$ cat src/rtl/dmem_access_ctrl_pkg.sv
// Shared MEM-stage definitions: sequencer states, word-alignment mask, default ack timeout.
// No logic of its own; latency and backpressure are defined by the modules that import it.
package dmem_access_ctrl_pkg;

    typedef enum logic [1:0] {
        ST_IDLE   = 2'd0,
        ST_ACCESS = 2'd1,
        ST_DONE   = 2'd2
    } state_t;

    localparam logic [31:0] ALIGN_MASK      = 32'h0000_0003;
    localparam int unsigned DEFAULT_TIMEOUT = 255;

    function automatic logic is_aligned(input logic [31:0] addr);
        return (addr & ALIGN_MASK) == 32'h0000_0000;
    endfunction

endpackage

$ cat src/rtl/dmem_timeout_cnt.sv
// Ack-wait counter: counts enabled cycles, saturates at LIMIT and flags it combinationally.
// One-cycle update latency; clear has priority over enable; no backpressure.
module dmem_timeout_cnt #(
    parameter int unsigned WIDTH = 8,
    parameter int unsigned LIMIT = 255
) (
    input  logic clk,
    input  logic rst_n,
    input  logic clear,
    input  logic enable,
    output logic expired
);

    logic [WIDTH-1:0] count;

    assign expired = (count == WIDTH'(LIMIT));

    always_ff @(posedge clk or negedge rst_n) begin
        if (!rst_n) begin
            count <= '0;
        end else if (clear) begin
            count <= '0;
        end else if (enable && !expired) begin
            count <= count + WIDTH'(1);
        end
    end

endmodule

$ cat src/rtl/dmem_access_ctrl.sv
// MEM-stage sequencer: runs the data-memory req/ack handshake and freezes the front of the pipe.
// Adds 0 cycles for non-memory ops, 2 + ack-wait cycles for aligned accesses; stall is the backpressure.
module dmem_access_ctrl
    import dmem_access_ctrl_pkg::*;
#(
    parameter int unsigned TIMEOUT = DEFAULT_TIMEOUT
) (
    input  logic        clk,
    input  logic        rst_n,
    input  logic        mem_MemRead,
    input  logic        mem_MemWrite,
    input  logic        wb_RegWrite,
    input  logic [31:0] AluResult,
    input  logic [31:0] MuxForwardB,
    output logic        stall,
    output logic        wb_RegWrite_gated,
    output logic [31:0] load_data,
    output logic        mem_req,
    output logic        mem_we,
    output logic [31:0] mem_addr,
    output logic [31:0] mem_wdata,
    input  logic        mem_ack,
    input  logic [31:0] mem_rdata,
    output logic        err_align,
    output logic        err_timeout
);

    localparam int unsigned CNT_W = $clog2(TIMEOUT + 1);

    state_t state;
    logic   access;
    logic   aligned;
    logic   launch;
    logic   fault;
    logic   cnt_clear;
    logic   cnt_enable;
    logic   cnt_expired;

    assign access  = mem_MemRead | mem_MemWrite;
    assign aligned = is_aligned(AluResult);
    assign launch  = (state == ST_IDLE) && access && aligned;

    // The counter already reads 1 in the first ACCESS cycle, so it equals
    // TIMEOUT exactly in the TIMEOUT-th cycle spent waiting for the ack.
    assign cnt_enable = launch || (state == ST_ACCESS);
    assign cnt_clear  = (state == ST_DONE);

    dmem_timeout_cnt #(
        .WIDTH (CNT_W),
        .LIMIT (TIMEOUT)
    ) u_timeout_cnt (
        .clk     (clk),
        .rst_n   (rst_n),
        .clear   (cnt_clear),
        .enable  (cnt_enable),
        .expired (cnt_expired)
    );

    assign err_align   = (state == ST_IDLE) && access && !aligned;
    assign err_timeout = (state == ST_ACCESS) && cnt_expired && !mem_ack;

    always_comb begin
        stall             = 1'b0;
        wb_RegWrite_gated = 1'b0;
        case (state)
            ST_IDLE: begin
                stall             = access && aligned;
                wb_RegWrite_gated = wb_RegWrite && !access;
            end
            ST_ACCESS: begin
                stall = 1'b1;
            end
            ST_DONE: begin
                wb_RegWrite_gated = wb_RegWrite && !fault;
            end
            default: begin
                stall             = 1'b0;
                wb_RegWrite_gated = 1'b0;
            end
        endcase
    end

    always_ff @(posedge clk or negedge rst_n) begin
        if (!rst_n) begin
            state     <= ST_IDLE;
            mem_req   <= 1'b0;
            mem_we    <= 1'b0;
            mem_addr  <= 32'h0000_0000;
            mem_wdata <= 32'h0000_0000;
            load_data <= 32'h0000_0000;
            fault     <= 1'b0;
        end else begin
            case (state)
                ST_IDLE: begin
                    if (launch) begin
                        mem_addr  <= AluResult & ~ALIGN_MASK;
                        mem_wdata <= MuxForwardB;
                        mem_we    <= mem_MemWrite;
                        mem_req   <= 1'b1;
                        state     <= ST_ACCESS;
                    end
                end
                ST_ACCESS: begin
                    // An ack landing in the expiry cycle still completes the access.
                    if (mem_ack) begin
                        load_data <= mem_rdata;
                        mem_req   <= 1'b0;
                        state     <= ST_DONE;
                    end else if (cnt_expired) begin
                        fault   <= 1'b1;
                        mem_req <= 1'b0;
                        state   <= ST_DONE;
                    end
                end
                ST_DONE: begin
                    fault <= 1'b0;
                    state <= ST_IDLE;
                end
                default: begin
                    mem_req <= 1'b0;
                    fault   <= 1'b0;
                    state   <= ST_IDLE;
                end
            endcase
        end
    end

endmodule

$ cat config.mk
export PLATFORM = ihp-sg13g2
export DESIGN_NAME = dmem_access_ctrl
export DESIGN_NICKNAME = d
export VERILOG_FILES = /design/src/rtl/dmem_access_ctrl_pkg.sv /design/src/rtl/dmem_timeout_cnt.sv /design/src/rtl/dmem_access_ctrl.sv
export SDC_FILE = /design/constraint.sdc
export NUM_CORES = 1
export LEC_CHECK = 0
export ABC_AREA = 1
export BUFFER_PORTS_ARGS = -buffer_cell sg13g2_buf_2
export CORE_MARGIN = 22
export CORE_UTILIZATION = 35
export CTS_CLUSTER_SIZE = 6
export DETAILED_ROUTE_END_ITERATION = 16
export RECOVER_POWER = 50
export SLEW_MARGIN = 20
export SYNTH_ARGS = -nofsm -noshare
export SYNTH_HDL_FRONTEND = slang
export SYNTH_HIERARCHICAL = 1
export SYNTH_SLANG_ARGS = --single-unit
export TNS_END_PERCENT = 5
$ cat constraint.sdc
create_clock -name clk -period 1.4 [get_ports clk]
set_input_delay 0.21 -clock clk [delete_from_list [all_inputs] [get_ports clk]]
set_output_delay 0.21 -clock clk [all_outputs]
set_load 0.01 [all_outputs]
==> results of run 1 <==
==> repair_timing <==
action / CTS / global route
setup buffers: 19 / 3
pin swaps: 5 / 7
hold buffers: 0 / 11
setup endpoints to repair: 1 / 4
endpoints found under the hold margin: 0 / 11
gates resized for setup: 4 / 5
==> final cells by class <==
cell class	count	area [sq um]	area share [%]
tie	2	14.5	0.128
clock buffer	17	749	6.61
timing repair buffer	296	2560	22.6
multi-input combinational	253	2130	18.8
sequential	107	5250	46.3
clock inverter	5	27.2	0.240
inverter	111	608	5.36
==> logic make-up (layout without fill, tap and decap cells) <==
kind of cell | after synthesis | after routing | synth area share [%]
xor+xnor | 2 | 2 | 0.344
flops | 107 | 107 | 62.1
simple gates | 149 | 149 | 13.8
buf+inv | 136 | 429 | 12.7
other cells | 1 | 2 | 0.0860
compound gates | 102 | 102 | 11.0
==> final timing paths <==
check	start	end	slack [ns]	depth (start not counted)
worst min-delay path	mem_rdata[8]	load_data[8]	0.07	3
worst min register to register	mem_addr[9]	mem_addr[9]	0.29	2
max in group asynchronous	rst_n	load_data[19]	0.61	3
worst max register to register	u_timeout_cnt/count[0]	u_timeout_cnt/count[3]	-0.02	15
worst max-delay path	u_timeout_cnt/count[0]	err_timeout	-0.05	8
min in group asynchronous	rst_n	load_data[7]	0.42	2
==> cell usage after synthesis <==
cell | n | area share, %
o21ai_1 | 95 | 10
nor2_1 | 5 | 0.43
inv_2 | 1 | 0.086
xor2_1 | 1 | 0.17
buf_8 | 12 | 3.4
nor3_1 | 2 | 0.21
buf_1 | 4 | 0.34
buf_2 | 1 | 0.11
inv_1 | 110 | 7.1
tielo | 1 | 0.086
dfrbpq_1 | 107 | 62
nand2b_2 | 1 | 0.17
a21oi_1 | 7 | 0.75
nand3_1 | 13 | 1.4
xnor2_1 | 1 | 0.17
nand2b_1 | 1 | 0.11
nand2_2 | 2 | 0.26
buf_16 | 1 | 0.54
nand2_1 | 116 | 10
nor3_2 | 1 | 0.19
nor2_2 | 3 | 0.39
nand4_1 | 5 | 0.64
buf_4 | 7 | 1.2
==> layout by cell type, fill, tap and decap left out, types with 3 or more instances in the layout <==
master           n
buf_2          161
buf_1          122
nand2_1        116
inv_1          114
dfrbpq_1       104
o21ai_1         95
buf_16          16
nand3_1         13
dlygate4sd3_1   11
a21oi_1          6
nor2_1           5
nand4_1          5
nor2_2           3
dfrbpq_2         3
==> stage by stage <==
step	setup TNS [ns]	util, %	setup WS, ns
floorplan	0	-	0.157
global placement	0	43.9	0.182
detailed placement	0	43.9	0.133
CTS	-0.0650	47.8	-0.0493
global route	-0.301	48.4	-0.146
finish	-0.0875	48.4	-0.0458
==> worst max-delay path, stage by stage, from the launching register on <==
cell and delay [ns]:
dfrbpq_2 0.18, nand3_1 0.11, buf_1 0.11, nor3_2 0.10, nand4_1 0.14, inv_1 0.07, nand3_1 0.09, inv_1 0.05
buf_2 0.09
==> metal layers <==
metal | track usage [%] | up-vias | part of all wire (%)
Metal1 | - | 2186 | -
Metal2 | 16.3 | 1779 | 54
Metal3 | 10.5 | 72 | 44
Metal4 | 0 | 0 | 2.0
Metal5 | 0 | - | 0
==> power by group through the flow <==
| stage | combinational (mW) | clock, mW | sequential, mW |
|---|---|---|---|
| 2_1_floorplan | 0.562 | 0 | 5.65 |
| 3_3_place_gp | 1.58 | 0 | 5.53 |
| 3_5_place_dp | 1.61 | 0 | 5.55 |
| 4_1_cts | 1.64 | 2.63 | 5.52 |
| 5_1_grt | 1.77 | 2.77 | 5.57 |
| 6_report | 1.59 | 2.59 | 5.50 |
==> flip-flops by register name (all words and copies together), names as in the netlist <==
name,flops
mem_addr,30
state,2
load_data,32
mem_we,1
u_timeout_cnt/count,8
fault,1
mem_wdata,32
mem_req,1
==> flow_metrics.tcl, run 1 <==
set metrics [dict create \
    status "finished, violations left" \
    violations "max-fanout violations, negative setup slack" \
    worst_setup_path_end_kind "primary output" \
    crit_fanout 2 \
    rsz0062_at_grt "true" \
    fp.dieW_um 199 \
    p_leak_nw 829 \
    tritoncts "built" \
    grt_max_degree 17 \
    wl_metal3_mm 8.67 \
    via_per_inst 5.10 \
    yosysWarnings 4 \
    grt_pass1_vias 4176 \
    worst_slew_pin_slew_ns 0.237 \
    dpl.hpwl_mm 15.9 \
    pwr-share-clk_pct 26.7 \
    dp_cells 737 \
    finalCriticalPeriod_ns 1.45 \
    power_frac_comb_pct 16.4 \
    vias 4037 \
    crit_required_ns 1.19 \
    final_cell_area_sq_um 11300 \
    yosysUniqueCellTypes 23 \
    fillers 1396 \
    period_share_pct 103 \
    start_util_pct 36.0 \
    area_growth_pct 34.4 \
    synth.avg_cell_area_sq_um 17.0 \
    drc_errors 0 \
    wl_metal4_um 387 \
    hold_viol_final 0 \
    ant_nets 0 \
    vdd_drop_max_uv 15300 \
    die_y_um 199 \
    dieArea_sq_um 39700 \
    cts.sinks 107 \
    seq_area_frac_synth_pct 62.1 \
    drv_fanout 1 \
    grt_util_all_layers_pct 6.53 \
    port_buffers 201 \
    core_sq_um 23400 \
    antenna_found_initial 0 \
    timing.hold.ws_ns 0.0670 \
    p_sw_share_pct 20.9 \
    p_switching_mw 2.03 \
    crit_arrival_ns 1.24 \
    dpl-instance-area_sq_um 10300 \
    antenna_cells 0 \
    place.gp.congestion 0.584 \
    slew_headroom_pct 90.6 \
    nets 890 \
    setup_viol 3 \
    worstSetupStartpointType "register" \
    synth_seq_cells 107 \
    fin_skew_ns 0.0253 \
    drtPass1Iterations 4 \
    io_pins 204 \
    drv_slew 0 \
    power_density_nw_per_um2 854 \
    clkLatencyLatePin_ns 0.31 \
    power_frac_seq_pct 56.8 \
    cts_buffers 17 \
    postSynthCellCount 497 \
    critPathKind "register to primary output" \
    rows 40 \
    clockBufferDepth 2 \
    worst_slack_ns -0.0458 \
    finalPower_mw 9.68 \
    hold_class "input port to register" \
    clk_pin_slew_worst_paths_ns 0.03 \
    synth_area_sq_um 8440 \
    stdcell_count 791 \
    initialDrtViolationCount 198 \
    metal2_length_mm 10.6 \
    htree_levels 4 \
    drive_above_1_share_pct 24.5 \
    fmax_mhz 692 \
    n_tap_cell 0 \
    max-cap-violations 0 \
    wl_per_cell_um 24.9 \
    grt_pass1_wl_mm 28.8 \
    root_buffer "buf_8" \
    totalWireLength_mm 19.7 \
    grt-ovfl-total 0 \
    power.internal_mw 7.65 \
]
Note: power is estimated with default switching activity, not from simulation.
==> run 2: changes to the inputs <==
- MAX_ROUTING_LAYER: unset -> Metal4
- RECOVER_POWER: 50 -> unset
- clock period: 1.4 -> 1.8 ns (I/O delays scaled with it)
==> flow_metrics.tcl, run 2 (same netlist as run 1, synthesis figures left out) <==
set metrics [dict create \
    hold_viol_final 0 \
    cp_num_buf_inv 4 \
    crit_required_ns 1.53 \
    tns_ns 0 \
    p_leak_nw 840 \
    core_sq_um 23400 \
    power.internal_mw 5.96 \
    holdBufCountCts 0 \
    drv_slew 0 \
    path_cells "nand3_1, nor3_2, nand4_1, buf_2, inv_1, nand3_1, inv_1, buf_2" \
    grt_pass1_vias 4090 \
    critPathSlowestCell "dfrbpq_1" \
    grt-ovfl-total 0 \
    vdd_drop_max_uv 5280 \
    worstSetupStartpointType "register" \
    io_pins 204 \
    place.gp.congestion 0.724 \
    critPathKind "register to primary output" \
    critical_path.endpoint "err_timeout" \
    fin_skew_ns 0.00230 \
    totalWireLength_mm 19.4 \
    fillers 1416 \
    area_growth_pct 31.1 \
    layout_common_cells "buf_2, nand2_1, inv_1" \
    power_density_nw_per_um2 679 \
    r2r_end "u_timeout_cnt/count[4]" \
    root_buffer "buf_8" \
    ant_nets 0 \
    dpl.hpwl_mm 16.3 \
    clkLatencyLatePin_ns 0.30 \
    power_frac_seq_pct 57.2 \
    drtPass1Iterations 4 \
    final_common_cell "buf_2" \
    hold_class "input port to register" \
    drive_above_1_share_pct 30.4 \
    grt_pass1_wl_mm 28.5 \
    nets 859 \
    ff2ff_setup_slack_ns 0.55 \
    max_stage_delay_ns 0.23 \
    rows 40 \
    crit_arrival_ns 1.41 \
    die_y_um 199 \
    port_buffers 201 \
    tritoncts "built" \
    p_sw_share_pct 20.6 \
    grt_max_degree 17 \
    finalCriticalPeriod_ns 1.68 \
    top_regs "load_data x32, mem_wdata x32, mem_addr x30" \
    antenna_cells 0 \
    n_tap_cell 0 \
    max-cap-violations 0 \
    initialDrtViolationCount 155 \
    worst_setup_path_end_kind "primary output" \
    wl_per_cell_um 25.5 \
    violations "max-fanout violations" \
    cts_buffers 17 \
    period_share_pct 93.4 \
    p_switching_mw 1.54 \
    start_util_pct 36.0 \
    drc_errors 0 \
    clockBufferDepth 2 \
    pwr-share-clk_pct 26.6 \
    fp.dieW_um 199 \
    power_frac_comb_pct 16.2 \
    via_per_inst 5.13 \
    rr_startpoint "u_timeout_cnt/count[0]" \
    grt_util_all_layers_pct 9.00 \
    setup_viol 0 \
    cp-startpoint "u_timeout_cnt/count[0]" \
    slew_headroom_pct 91.2 \
    dieArea_sq_um 39700 \
    rsz0062_at_grt "false" \
    timing.hold.ws_ns 0.144 \
    crit_fanout 6 \
    cp.depth 8 \
    worst_slew_pin_slew_ns 0.221 \
    reg2regPathDepth 9 \
    status "finished, violations left" \
    drv_fanout 1 \
    path_delay_family "simple AND/OR/NAND/NOR gates" \
    antenna_found_initial 0 \
    clk_pin_slew_worst_paths_ns 0.03 \
    vias 3898 \
    cts.sinks 107 \
    fmax_mhz 595 \
    htree_levels 4 \
]
[run 2: cell types whose count changed in the layout (fill, tap and decap cells not counted), sizes merged]
cell / before / now
buf: 302 / 282
dlygate4sd3: 11 / 0
[run 2: power by group through the flow]
stage / Clock [mW] / Combinational, mW / Sequential (mW)
global placement: 0 / 1.22 / 4.31
floorplan: 0 / 0.437 / 4.39
global route: 2.12 / 1.35 / 4.35
CTS: 2.05 / 1.24 / 4.31
detailed placement: 0 / 1.24 / 4.32
finish: 2.00 / 1.21 / 4.30
[run 2: how the worst min path moves through the flow]
stage	startpoint	end	slack [ns]	cells past startpoint
global route	AluResult[3]	mem_addr[3]	0.12	3
CTS	AluResult[3]	mem_addr[3]	0.12	3
floorplan	fault	fault	0.27	2
finish	AluResult[3]	mem_addr[3]	0.14	3
detailed placement	mem_wdata[12]	mem_wdata[12]	0.28	2
global placement	load_data[23]	load_data[23]	0.28	2
[run 2: layout make-up]
| cell class | count | area [sq um] | share of cell area [%] |
|---|---|---|---|
| Multi-Input combinational cell | 253 | 2120 | 19.1 |
| Clock inverter | 5 | 27.2 | 0.246 |
| Timing Repair Buffer | 265 | 2310 | 20.9 |
| Tie cell | 2 | 14.5 | 0.131 |
| Inverter | 111 | 606 | 5.48 |
| Clock buffer | 17 | 749 | 6.77 |
| Sequential cell | 107 | 5240 | 47.4 |
[run 2: per-stage QoR]
stage	instance area, sq um	util [%]	power (mW)	setup WS, ns	std cells
3_5_place_dp	10200	43.7	5.57	0.370	732
3_3_place_gp	10200	43.7	5.53	0.423	732
5_1_grt	11100	47.2	7.82	0.00771	760
2_1_floorplan	8450	-	4.83	0.497	498
6_report	11100	47.2	7.51	0.119	760
4_1_cts	11000	47.0	7.59	0.0308	754
[run 2: worst reg2reg max path, stage delays in order, from the launching register on]
cell	delay [ns]
dfrbpq_1	0.23
nand3_1	0.17
nor3_2	0.17
nand4_1	0.12
buf_2	0.13
buf_1	0.09
nand2_2	0.07
nand2_2	0.07
nand2_1	0.05
nand2_1	0.04
[run 2: timing repair]
| action | 4_1_cts | 5_1_grt |
|---|---|---|
| setup buffers | 0 | 6 |
| gates resized for setup | 0 | 1 |
| setup endpoints to repair | 0 | 1 |
[run 2: metal layers]
layer	global-route usage, %	routed length (um)
Metal5	-	0
Metal2	16.2	10500
Metal3	10.4	8670
Metal4	0	209
==> run 3: changes to the inputs <==
- clock period: 1.8 -> 1.49 ns (I/O delays scaled with it)
==> flow_metrics.tcl, run 3 (same netlist as run 1, synthesis figures left out) <==
set metrics [dict create \
    top_regs "load_data x32, mem_wdata x32, mem_addr x30" \
    slew_headroom_pct 90.2 \
    cp_num_buf_inv 3 \
    violations "max-fanout violations" \
    rr_startpoint "u_timeout_cnt/count[1]" \
    post-route-util_pct 47.4 \
    pre_cts_ws_ns 0.190 \
    drc_errors 0 \
    totalWireLength_mm 19.6 \
    ant_nets 0 \
    layout_common_cells "buf_2, nand2_1, inv_1" \
    grt_pass1_wl_mm 28.9 \
    rsz0062_at_grt "true" \
    wl_per_cell_um 25.7 \
    dieArea_sq_um 39700 \
    status "finished, violations left" \
    max_stage_delay_ns 0.20 \
    wl_metal3_mm 8.61 \
    drtPass1Iterations 4 \
    grt_util_all_layers_pct 9.14 \
    antenna_cells 0 \
    hold_depth 3 \
    worstSetupStartpointType "register" \
    dpl.hpwl_mm 16.2 \
    tritoncts "built" \
    hold_viol_final 0 \
    vdd_drop_max_uv 9230 \
    nets 864 \
    fp.dieW_um 199 \
    finalPower_mw 9.10 \
    dpl-instance-area_sq_um 10200 \
    worst_setup_path_end_kind "primary output" \
    drv_fanout 1 \
    reg2regPathDepth 12 \
    worst_slew_pin_slew_ns 0.246 \
    port_buffers 201 \
    drv_slew 0 \
    max-cap-violations 0 \
    hold_class "input port to register" \
    path_cells "nand3_1, nor3_2, nand4_1, inv_1, nand3_1, inv_1, buf_2" \
    dp_cells 730 \
    critPathKind "register to primary output" \
    fmax_mhz 710 \
    timing.hold.ws_ns 0.0986 \
    io_pins 204 \
    htree_levels 4 \
    n_tap_cell 0 \
    root_buffer "buf_8" \
    clkLatencyLatePin_ns 0.30 \
    area_growth_pct 31.5 \
    core_sq_um 23400 \
    wl_metal4_um 160 \
    whs_endpoint "mem_addr[3]" \
    drive_above_1_share_pct 30.8 \
    start_util_pct 36.0 \
    holdBufCountCts 0 \
    crit_required_ns 1.27 \
    final_cell_area_sq_um 11100 \
    antenna_found_initial 0 \
    fillers 1391 \
    via_per_inst 5.12 \
    clockBufferDepth 2 \
    crit_arrival_ns 1.18 \
    grt_max_degree 17 \
    min_from "AluResult[3]" \
    place.gp.congestion 0.733 \
    fin_skew_ns 0.00374 \
    path_delay_family "simple AND/OR/NAND/NOR gates" \
    grt_pass1_vias 4168 \
    grt-ovfl-total 0 \
    clk_pin_slew_worst_paths_ns 0.03 \
    p_leak_nw 840 \
    worst_slack_ns 0.0818 \
    crit_fanout 4 \
    die_y_um 199 \
    stdcell_count 765 \
    power_density_nw_per_um2 820 \
    cts_buffers 17 \
    final_common_cell "buf_2" \
    rows 40 \
    cts.sinks 107 \
    finalCriticalPeriod_ns 1.41 \
    initialDrtViolationCount 159 \
    ff2ff_setup_slack_ns 0.18 \
    critPathSlowestCell "dfrbpq_2" \
    tns_ns 0 \
    period_share_pct 94.5 \
    metal2_length_mm 10.9 \
    vias 3919 \
    r2r_end "u_timeout_cnt/count[4]" \
    setup_viol 0 \
]
## run 3: cell types whose count changed in the layout (fill, tap and decap cells not counted), sizes merged
cell,before,now
buf,282,287
## run 3: tightest hold or removal path, stage by stage
cell and delay [ns]:
buf_2 0.06, inv_1 0.03, o21ai_1 0.05
## run 3: where the power goes
part           total, mW  switching, mW  internal (mW)
sequential          5.18          0.272           4.91
combinational       1.49          0.804          0.687
clock               2.44          0.817           1.62
total               9.10           1.89           7.21
## run 3: repair_timing
action	4_1_cts	5_1_grt
endpoints found under the hold margin	0	0
pin swaps	3	3
endpoints found under the setup margin	1	12
resized for setup	2	3
setup buffers	15	1
## run 3: per-layer routing
| layer | global-route usage, % | vias up | share of wire [%] |
|---|---|---|---|
| Metal5 | - | - | 0 |
| Metal3 | 10.4 | 35 | 44 |
| Metal4 | 0 | 0 | 0.81 |
| Metal2 | 16.7 | 1741 | 55 |
| Metal1 | - | 2143 | - |
## run 3: area by class of cell
type / count / area [sq um] / area share [%]
flip-flops and latches: 107 / 5250 / 47.2
repair buffers: 270 / 2340 / 21.0
multi-input cells: 253 / 2120 / 19.1
clock buffers: 17 / 749 / 6.75
inverters: 111 / 606 / 5.46
clock inverters: 5 / 27.2 / 0.245
tie cells: 2 / 14.5 / 0.131
## run 3: how the worst max path moves through the flow
stage	from	slack, ns	to	depth (start not counted)
3_5_place_dp	u_timeout_cnt/count[0]	0.19	err_timeout	7
4_1_cts	u_timeout_cnt/count[1]	0.02	err_timeout	7
6_report	u_timeout_cnt/count[1]	0.08	err_timeout	7
3_3_place_gp	u_timeout_cnt/count[0]	0.24	err_timeout	7
2_1_floorplan	u_timeout_cnt/count[0]	0.23	err_timeout	6
5_1_grt	u_timeout_cnt/count[1]	-0.06	err_timeout	7
